===== config.mk =====
export PLATFORM = asap7
export DESIGN_NAME = sbox_stream
export DESIGN_NICKNAME = d
export VERILOG_FILES = /design/src/rtl/sbox_stream.sv
export SDC_FILE = /design/constraint.sdc
export NUM_CORES = 1
export LEC_CHECK = 0
export BUFFER_PORTS_ARGS = -buffer_cell BUFx2_ASAP7_75t_R
export CORE_MARGIN = 1.5
export CORE_UTILIZATION = 55
export CORNER = BC
export CTS_CLUSTER_SIZE = 28
export DETAILED_ROUTE_END_ITERATION = 8
export PLACE_DENSITY = 0.77
export SLEW_MARGIN = 20
export SYNTH_ARGS = -nofsm -noshare
export SYNTH_HDL_FRONTEND = slang
export SYNTH_SLANG_ARGS = --single-unit

===== constraint.sdc =====
# times in ps, capacitances in fF
create_clock -name clk -period 375 [get_ports clk]
set_clock_uncertainty 10 [all_clocks]
set_input_delay 0 -clock clk [delete_from_list [all_inputs] [get_ports clk]]
set_output_delay 0 -clock clk [all_outputs]
set_load 5 [all_outputs]

===== src/rtl/sbox_stream.sv =====
// sbox_stream: 4-direction CGRA switch box with per-input FIFOs, valid/ready channels
// and multicast routing; a word retires only once every subscribing output has taken it.
module sbox_stream #(
  parameter int W = 32,
  parameter int DEPTH = 2
) (
  input  logic           clk,
  input  logic           reset,
  input  logic           cfg_we,
  input  logic [11:0]    cfg_data,
  input  logic [4*W-1:0] in_data,
  input  logic [3:0]     in_valid,
  output logic [3:0]     in_ready,
  output logic [4*W-1:0] out_data,
  output logic [3:0]     out_valid,
  input  logic [3:0]     out_ready
);
  localparam int AW = $clog2(DEPTH);
  localparam logic [2:0] SEL_OFF = 3'd4;
  logic [2:0]   sel [4];
  logic [W-1:0] mem [4][DEPTH];
  logic [AW-1:0] wp [4];
  logic [AW-1:0] rp [4];
  logic [AW:0]  cnt [4];
  logic [3:0]   taken, fire, push, pop, nempty, sub, done;
  always_comb begin
    nempty = '0;
    in_ready = '0;
    out_valid = '0;
    out_data = '0;
    sub = '0;
    done = '1;
    for (int i = 0; i < 4; i++) begin
      nempty[i] = cnt[i] != '0;
      in_ready[i] = cnt[i] != (AW+1)'(DEPTH);
    end
    for (int o = 0; o < 4; o++) begin
      out_valid[o] = !sel[o][2] && nempty[sel[o][1:0]] && !taken[o];
      out_data[W*o +: W] = out_valid[o] ? mem[sel[o][1:0]][rp[sel[o][1:0]]] : '0;
    end
    fire = out_valid & out_ready;
    // an input pops once every subscriber has either fired now or fired earlier
    for (int o = 0; o < 4; o++) begin
      sub[sel[o][1:0]] = sub[sel[o][1:0]] | !sel[o][2];
      done[sel[o][1:0]] = done[sel[o][1:0]] & (sel[o][2] | fire[o] | taken[o]);
    end
    pop = nempty & sub & done;
    push = in_valid & in_ready;
  end
  always_ff @(posedge clk or negedge reset) begin
    if (!reset) begin
      for (int i = 0; i < 4; i++) begin
        sel[i] <= SEL_OFF;
        wp[i] <= '0;
        rp[i] <= '0;
        cnt[i] <= '0;
      end
      taken <= '0;
    end else begin
      for (int i = 0; i < 4; i++) begin
        wp[i] <= wp[i] + AW'(push[i]);
        rp[i] <= rp[i] + AW'(pop[i]);
        cnt[i] <= cnt[i] + (AW+1)'(push[i]) - (AW+1)'(pop[i]);
      end
      for (int o = 0; o < 4; o++) begin
        sel[o] <= cfg_we ? cfg_data[3*o +: 3] : sel[o];
        taken[o] <= !cfg_we && !(!sel[o][2] && pop[sel[o][1:0]]) && (taken[o] | fire[o]);
      end
    end
  end
  always_ff @(posedge clk) begin
    for (int i = 0; i < 4; i++)
      if (push[i]) mem[i][wp[i]] <= in_data[W*i +: W];
  end
endmodule


==> results of run 1 <==
area by class of cell:
class / instances / area (sq um)
clock buffers: 25 / 6.50
clock inverters: 5 / 0.685
fillers: 2771 / 176
inverters: 163 / 7.16
multi-input cells: 2150 / 208
flip-flops and latches: 288 / 86.8
well taps: 180 / 5.25
tie cells: 32 / 1.40
repair buffers: 1355 / 105
critical path, stage by stage, from the launching register on:
cell and delay [ps]:
DFFASRHQNx1 52, BUFx6f 27, BUFx10 38, OA211x2 53
OR3x1 22, OA211x2 27, BUFx2 20
repair_timing:
action / CTS / global route
resized for setup: 13 / 35
gates cloned: 0 / 12
pin swaps: 1 / 12
hold endpoints to repair: 315 / 199
setup endpoints to repair: 68 / 117
hold buffers: 640 / 342
setup buffers: 4 / 7
power by group through the flow:
stage | Sequential (W) | Clock, W | Combinational [W]
floorplan | 0.00244 | 0 | 0.00503
global placement | 0.00299 | 0 | 0.00505
detailed placement | 0.00300 | 0 | 0.00510
CTS | 0.00297 | 0.000938 | 0.00561
global route | 0.00301 | 0.000973 | 0.00608
finish | 0.00298 | 0.000954 | 0.00594
per-stage QoR:
step,instances,util (%),setup slack [ps],hold WS [ps],TNS (ps)
after floorplan,3049,-,69.3,-35.8,0
after global placement,3162,56.3,35.3,4.20,0
after detailed placement,3162,56.3,29.1,4.39,0
after CTS,3836,65.4,1.37,-62.3,0
after global routing,4198,70.5,-31.3,1.68,-397
final,4198,70.5,-38.4,1.53,-590
registers in the layout, summed over array words and instances, names as in the netlist:
register	cells
taken	4
rp	4
mem	256
wp	4
sel	12
cnt	8
layout by cell type, fill, tap and decap left out, drive strengths merged:
cell,instances
AND2,65
AND3,53
AND4,13
AND5,5
AO21,539
AO22,2
AO221,4
AO32,4
AO33,1
AOI21,5
AOI211,5
AOI22,2
AOI221,2
BUF,1380
CKINVDC,1
DFFASRHQN,32
DFFHQN,256
INV,167
NAND2,407
NAND3,3
NOR2,331
NOR3,1
OA21,10
OA211,519
OA22,1
OA31,3
OAI21,5
OAI22,1
OR2,6
OR3,137
OR4,6
OR5,3
TIEHI,32
XNOR2,16
XOR2,1
logic make-up (layout without fill, tap and decap cells):
kind of cell              count (synthesis)  count (layout)  share of synthesized area [%]
DFF                                     288             288                           26.1
xor gates and xnor gates                 17              17                          0.829
buffers and inverters                   579            1548                           11.4
AOI/OAI and AO/OA                      1103            1103                           34.3
and+or+nand+nor                        1030            1030                           27.4
other                                     1              32                         0.0132
worst max-delay path by stage:
stage | startpoint | end
finish | sel[7] | out_data[48]
global route | sel[7] | out_data[48]
CTS | sel[4] | out_data[64]
detailed placement | sel[9] | taken[2]
global placement | sel[9] | taken[2]
floorplan | sel[9] | taken[1]
per-layer routing:
layer	wire, microns	global-route usage (%)
M7	0	0
M6	13	0
M5	637	4.68
M4	2310	5.08
M3	5740	34.1
M2	3250	36.4
==> flow_summary.toml, run 1 <==
[outcome]
status = "finished with violations"
violations = "negative setup slack"

[synthesis]
synthCells = 3018
synth.ff_latch_count = 288
synthFlopType = "DFFHQNx1"
synth_top_cell_area_share_pct = 22.5
synth_most_common_cell = "AO21x1"
synthTopCellsByCount = "538 x AO21x1, 519 x OA211x2, 406 x NAND2x1"
yosysTopAreaCell = "DFFHQNx1"
yosysUniqueCellTypes = 43
avgSynthCellArea_sq_um = 0.110
ys_seq_area_share_pct = 26.1
ys_async_sr_fraction_pct = 11.1
ys_warn_count = 1
ys_top_cells_by_area = "DFFHQNx1 22%, OA211x2 18%, AO21x1 14%, NAND2x1 11%, BUFx2 8.9%"
synth_area_sq_um = 332

[setup_path]
cp-end-kind = "primary output"
path_max_fanout = 106
r2r_slack_ps = 11
worstPathRequired_ps = 365
start_kind = "flip-flop"
r2r_cells = 11
cp.arrival_ps = 403
worstReg2RegStart = "sel[4]"
reg2reg_to = "taken[0]"
path_class = "reg2out"

[final_layout]
antenna_cells = 0
final_nets = 4159
stdcell_area_sq_um = 421
syn2layout_area_growth_pct = 26.5
layout-drive-gt1-share_pct = 50.2

[routing]
routed_wl_mm = 11.9
drtIter0Drc = 1040
viasPerCell = 8.31
vias = 34900
post_drt_wl_per_cell_microns = 2.85
ant_nets = 0
drc = 0
firstDrtPassIters = 5

[floorplanning]
dieArea_sq_um = 761
rows = 90
die_h_microns = 27.6
die_w_microns = 27.6
start_util_pct = 55.7
ios = 287
core-area_sq_um = 597

[sta]
slew-limit-headroom_pct = 11.0
post-route-period-util_pct = 110
rsz0062_at_grt = "yes"
finalSetupViolations = 43
final.setup.worst_slack_ps = -38.4
finalHoldViolCount = 0
fmax_mhz = 2420
drv_slew = 0
worst_pin_slew_ps = 285
finalCriticalPeriod_ps = 413

[grt]
grt_pass1_vias = 28800
grt_pass1_wl_mm = 16.0
grt_max_degree = 113
overflow = 0
grt_util_all_layers_pct = 16.5

[power_and_ir_drop]
leakage_nw = 263
power.share.combinational_pct = 60.1
finalPower_w = 0.00988
switching_power_w = 0.00417
power_density_mw_per_mm2 = 23500
sw_frac_of_total_pct = 42.2
ir_drop_mv = 7.34
p_clk_share_pct = 9.7
seq_power_share_pct = 30.2
internal_power_w = 0.00571

[clock_tree]
clk_latency_ps = 71
clkSlewWorstSetupHoldPaths_ps = 16
cts_root_buffer = "BUFx8"
cts_tree = "built"
cts_buffer_depth = 3
cts_max_level = 1
cts_buffers = 18
cts_sinks = 288

[placement]
portBuffers = 286
place_area_sq_um = 336
gp_congestion = 0.646
dp_hpwl_mm = 6.66

[worst_hold_path]
hold_start = "out_ready[2]"
holdCritPathClass = "in2reg"
hold_depth = 8
hold_end = "taken[2]"

[job]
drv_cap = 0
(Power assumes the default switching activity.)
==> run 2, diff against run 1 <==
--- a/config.mk
+++ b/config.mk
@@ -11,6 +11,7 @@
 export CORNER = BC
 export CTS_CLUSTER_SIZE = 28
 export DETAILED_ROUTE_END_ITERATION = 8
+export MAX_ROUTING_LAYER = M5
 export PLACE_DENSITY = 0.77
 export SLEW_MARGIN = 20
 export SYNTH_ARGS = -nofsm -noshare
==> flow_summary.toml, run 2 (synthesis results as in run 1) <==
[outcome]
status = "finished with violations"
violations = "max-slew violations, negative setup slack"

[final_layout]
antenna_cells = 0
post-route-util_pct = 70.4
final_common_cell = "BUFx2"
stdcell_area_sq_um = 420
final_nets = 4169
largest_register_ffs = 256
mostFrequentLayoutCells = "1282 x BUFx2, 538 x AO21x1, 519 x OA211x2, 406 x NAND2x1, 331 x NOR2x1"
syn2layout_area_growth_pct = 26.4
layout-drive-gt1-share_pct = 50.3

[setup_path]
crit_path_frequent_cell = "OA211x2"
crit_buf_inv = 3
worstPathCellList = "BUFx6f, BUFx10, OA211x2, OR3x1, OA211x2, BUFx2"
start_kind = "flip-flop"
cpPeakStageDelay_ps = 61
startpoint = "sel[10]"
critical_path.top_delay_family = "compound AO/OA/AOI/OAI gates"
r2r_cells = 11
cp.arrival_ps = 428
slowest_stage = "OA211x2"
path_class = "reg2out"
cp.depth = 6
worstReg2RegStart = "sel[9]"
cp-end-kind = "primary output"
worstPathRequired_ps = 365
path_max_fanout = 104

[power_and_ir_drop]
switching_power_w = 0.00418
leakage_nw = 262
power_density_mw_per_mm2 = 23600
seq_power_share_pct = 30.0
finalPower_w = 0.00994
internal_power_w = 0.00576
power.share.combinational_pct = 59.9
p_clk_share_pct = 10.0
sw_frac_of_total_pct = 42.0
ir_drop_mv = 6.38

[sta]
drv_slew = 28
finalCriticalPeriod_ps = 438
finalHoldViolCount = 0
fmax_mhz = 2280
final.setup.worst_slack_ps = -62.8
slew-limit-headroom_pct = -8.01
tns_ps = -454
worst_pin_slew_ps = 346
finalSetupViolations = 14
post-route-period-util_pct = 117

[job]
drv_cap = 0

[clock_tree]
cts_sinks = 288
cts_buffer_depth = 3
cts_max_level = 1
cts_root_buffer = "BUFx8"
clk_latency_ps = 71
clkSlewWorstSetupHoldPaths_ps = 15
cts_buffers = 18
cts_tree = "built"

[worst_hold_path]
hold_depth = 8
holdCritPathClass = "in2reg"
hold_start = "in_data[3]"

[routing]
viasPerCell = 8.25
firstDrtPassIters = 4
drtIter0Drc = 1199
vias = 34700
ant_nets = 0
routed_wl_mm = 11.9
post_drt_wl_per_cell_microns = 2.83
drc = 0

[placement]
gp_congestion = 0.715
portBuffers = 286
place_area_sq_um = 336
dp_hpwl_mm = 6.65

[floorplanning]
dieArea_sq_um = 761
start_util_pct = 55.7
core-area_sq_um = 597
rows = 90
die_h_microns = 27.6
die_w_microns = 27.6
ios = 287

[grt]
grt_max_degree = 107
grt_pass1_vias = 29100
grt_util_all_layers_pct = 21.7
overflow = 0
grt_pass1_wl_mm = 16.2
run 2: per-stage QoR:
stage          hold slack, ps  worst slack (ps)  instances
3_3_place_gp             4.28              38.0       3164
2_1_floorplan           -35.8              69.3       3049
3_5_place_dp             4.41              27.7       3164
5_1_grt                 0.417             -37.8       4210
6_report                 2.85             -62.8       4210
4_1_cts                 -62.6              2.29       3848
run 2: worst min-delay path, delay by kind of cell:
family / cells / cell delay (ps)
AOI/OAI and AO/OA: 1 / 13
buffers and inverters: 6 / 72
and+or+nand+nor: 1 / 11
run 2: final timing paths:
check / end / slack [ps]
min in group asynchronous: sel[2] / 10
max in group asynchronous: rp[3] / 271
min reg2reg: mem[2][16] / 41
min: mem[0][35] / 3
max: out_data[3] / -63
max reg2reg: taken[2] / 6
run 2: what timing repair did:
item                                    CTS  global route
hold buffers                            643           351
pin swaps                                 1             1
endpoints found under the setup margin   99           100
setup buffers                             7             6
hold endpoints to repair                315           167
cloned                                    2             3
resized for setup                        15             5
run 2: cell type report:
| cell class | instances | area [sq um] |
|---|---|---|
| Multi-Input combinational cell | 2150 | 208 |
| Fill cell | 2764 | 177 |
| Timing Repair Buffer | 1365 | 104 |
| Sequential cell | 288 | 86.8 |
| Inverter | 163 | 7.14 |
| Clock buffer | 27 | 7.06 |
| Tap cell | 180 | 5.25 |
| Tie cell | 32 | 1.40 |
| Clock inverter | 5 | 0.729 |
run 2: layer usage:
metal,global-route usage (%),part of all wire [%],wire (microns),vias up
M7,-,0,0,-
M4,5.23,18,2180,608
M1,-,-,-,12400
M3,34.4,49,5830,4031
M2,36.6,28,3360,17700
M5,4.88,4.7,555,0
M6,-,0,0,0
run 2: power by group through the flow:
| stage | registers (W) | clock network, W | logic (W) |
|---|---|---|---|
| after global routing | 0.00301 | 0.00102 | 0.00610 |
| final | 0.00298 | 0.000998 | 0.00596 |
| after floorplan | 0.00244 | 0 | 0.00503 |
| after CTS | 0.00296 | 0.000988 | 0.00563 |
| after global placement | 0.00299 | 0 | 0.00505 |
| after detailed placement | 0.00300 | 0 | 0.00510 |
==> run 3, diff against run 2 <==
--- a/config.mk
+++ b/config.mk
@@ -13,6 +13,7 @@
 export DETAILED_ROUTE_END_ITERATION = 8
 export MAX_ROUTING_LAYER = M5
 export PLACE_DENSITY = 0.77
+export SKIP_CTS_REPAIR_TIMING = 1
 export SLEW_MARGIN = 20
 export SYNTH_ARGS = -nofsm -noshare
 export SYNTH_HDL_FRONTEND = slang
==> flow_summary.toml, run 3 (synthesis results as in run 1) <==
[outcome]
status = "finished with violations"
violations = "negative hold slack, max-slew violations, negative setup slack"

[power_and_ir_drop]
ir_drop_mv = 6.64
switching_power_w = 0.00410
leakage_nw = 248
seq_power_share_pct = 30.5
internal_power_w = 0.00566
p_clk_share_pct = 10.2
sw_frac_of_total_pct = 42.0
power_density_mw_per_mm2 = 24600
power.share.combinational_pct = 59.3

[setup_path]
crit_path_frequent_cell = "OA211x2"
critical_path.top_delay_family = "compound AO/OA/AOI/OAI gates"
worstPathCellList = "BUFx12, BUFx12f, OA211x2, OR3x1, OA211x2, BUFx2"
start_kind = "flip-flop"
cp.arrival_ps = 435
worstPathRequired_ps = 365
crit_buf_inv = 3
cpPeakStageDelay_ps = 68
cp-end-kind = "primary output"
slowest_stage = "OA211x2"
path_class = "reg2out"
path_max_fanout = 104

[placement]
dp_hpwl_mm = 6.65
gp_congestion = 0.715
dp.cells = 3164
portBuffers = 286
pre_cts_slack_ps = 27.7

[routing]
ant_nets = 0
viasPerCell = 8.47
vias = 32800
routed_wl_mm = 11.3
firstDrtPassIters = 4
post_drt_wl_per_cell_microns = 2.91
drc = 0
drtIter0Drc = 977

[sta]
fmax_mhz = 2250
fin_hold_ws_ps = -63.4
finalSetupViolations = 43
final.setup.worst_slack_ps = -69.6
finalCriticalPeriod_ps = 445
drv_slew = 24
post-route-period-util_pct = 119
worst_pin_slew_ps = 339
slew-limit-headroom_pct = -5.81
finalHoldViolCount = 197

[grt]
overflow = 0
m4_usage_pct = 5.40
grt_max_degree = 113
grt_use_m2_pct = 34.9
grt_util_all_layers_pct = 20.2
grt_use_m3_pct = 30.9
top_usage_layer = "M2"
grt_pass1_wl_mm = 14.8
grt_pass1_vias = 25300

[final_layout]
mostFrequentLayoutCells = "936 x BUFx2, 538 x AO21x1, 519 x OA211x2, 406 x NAND2x1, 331 x NOR2x1"
antenna_cells = 0
nFillCells = 3045
syn2layout_area_growth_pct = 19.2
post-route-util_pct = 66.4
multi_input_area_sq_um = 208
regArea_sq_um = 86.8
layout-drive-gt1-share_pct = 45.8
final_cells = 3872
final_common_cell = "BUFx2"
final_nets = 3831
largest_register_ffs = 256

[clock_tree]
cts_buffers = 18
clkSlewWorstSetupHoldPaths_ps = 22
cts_sinks = 288
cts_root_buffer = "BUFx8"
cts_buffer_depth = 3
cts_tree = "built"
cts_max_level = 1
clk_latency_ps = 74

[worst_hold_path]
holdCritPathClass = "in2reg"

[floorplanning]
rows = 90
start_util_pct = 55.7
ios = 287
die_h_microns = 27.6
die_w_microns = 27.6
core-area_sq_um = 597
dieArea_sq_um = 761

[job]
drv_cap = 0
==> run 3: cell types whose count changed in the layout (fill, tap and decap cells not counted), sizes merged <==
cell / change
BUF: -338
==> run 3: per-layer routing <==
| metal | share of wire (%) | wire length, microns |
|---|---|---|
| M2 | 30 | 3340 |
| M3 | 48 | 5400 |
| M4 | 18 | 2010 |
| M5 | 4.6 | 523 |
| M6 | 0 | 0 |
| M7 | 0 | 0 |
==> run 3: stage by stage <==
stage	hold WS [ps]	power (W)	instance area (sq um)	TNS, ps
finish	-63.4	0.00976	396	-1183
global route	-63.3	0.00996	396	-351
CTS	-71.9	0.00907	344	-1899
detailed placement	4.41	0.00810	336	0
global placement	4.28	0.00804	336	0
floorplan	-35.8	0.00748	334	0
==> run 3: tightest hold or removal path, stage by stage <==
cell	delay (ps)
BUFx2	10
AND2x2	12
AO21x1	12
==> run 3: final timing paths <==
kind	from	to	slack, ps	cells past startpoint
min in group asynchronous	reset	wp[0]	-43	3
hold / removal	cfg_data[11]	sel[2]	-63	3
hold reg to reg	mem[2][16]	mem[2][16]	41	2
max in group asynchronous	reset	sel[5]	338	3
setup reg to reg	sel[10]	taken[2]	9	10
setup / recovery	sel[10]	out_data[2]	-70	6
==> run 3: power groups by stage <==
| stage | logic, W | clock network (W) | registers (W) |
|---|---|---|---|
| finish | 0.00579 | 0.000998 | 0.00298 |
| global route | 0.00593 | 0.00102 | 0.00301 |
| CTS | 0.00512 | 0.000988 | 0.00296 |
| detailed placement | 0.00510 | 0 | 0.00300 |
| global placement | 0.00505 | 0 | 0.00299 |
| floorplan | 0.00503 | 0 | 0.00244 |
==> run 3: cell type report <==
class,count,area share (%)
clock buffers,27,1.78
clock inverters,5,0.184
inverters,163,1.80
multi-input cells,2150,52.4
flip-flops and latches,288,21.9
well taps,180,1.32
tie cells,32,0.353
repair buffers,1027,20.2
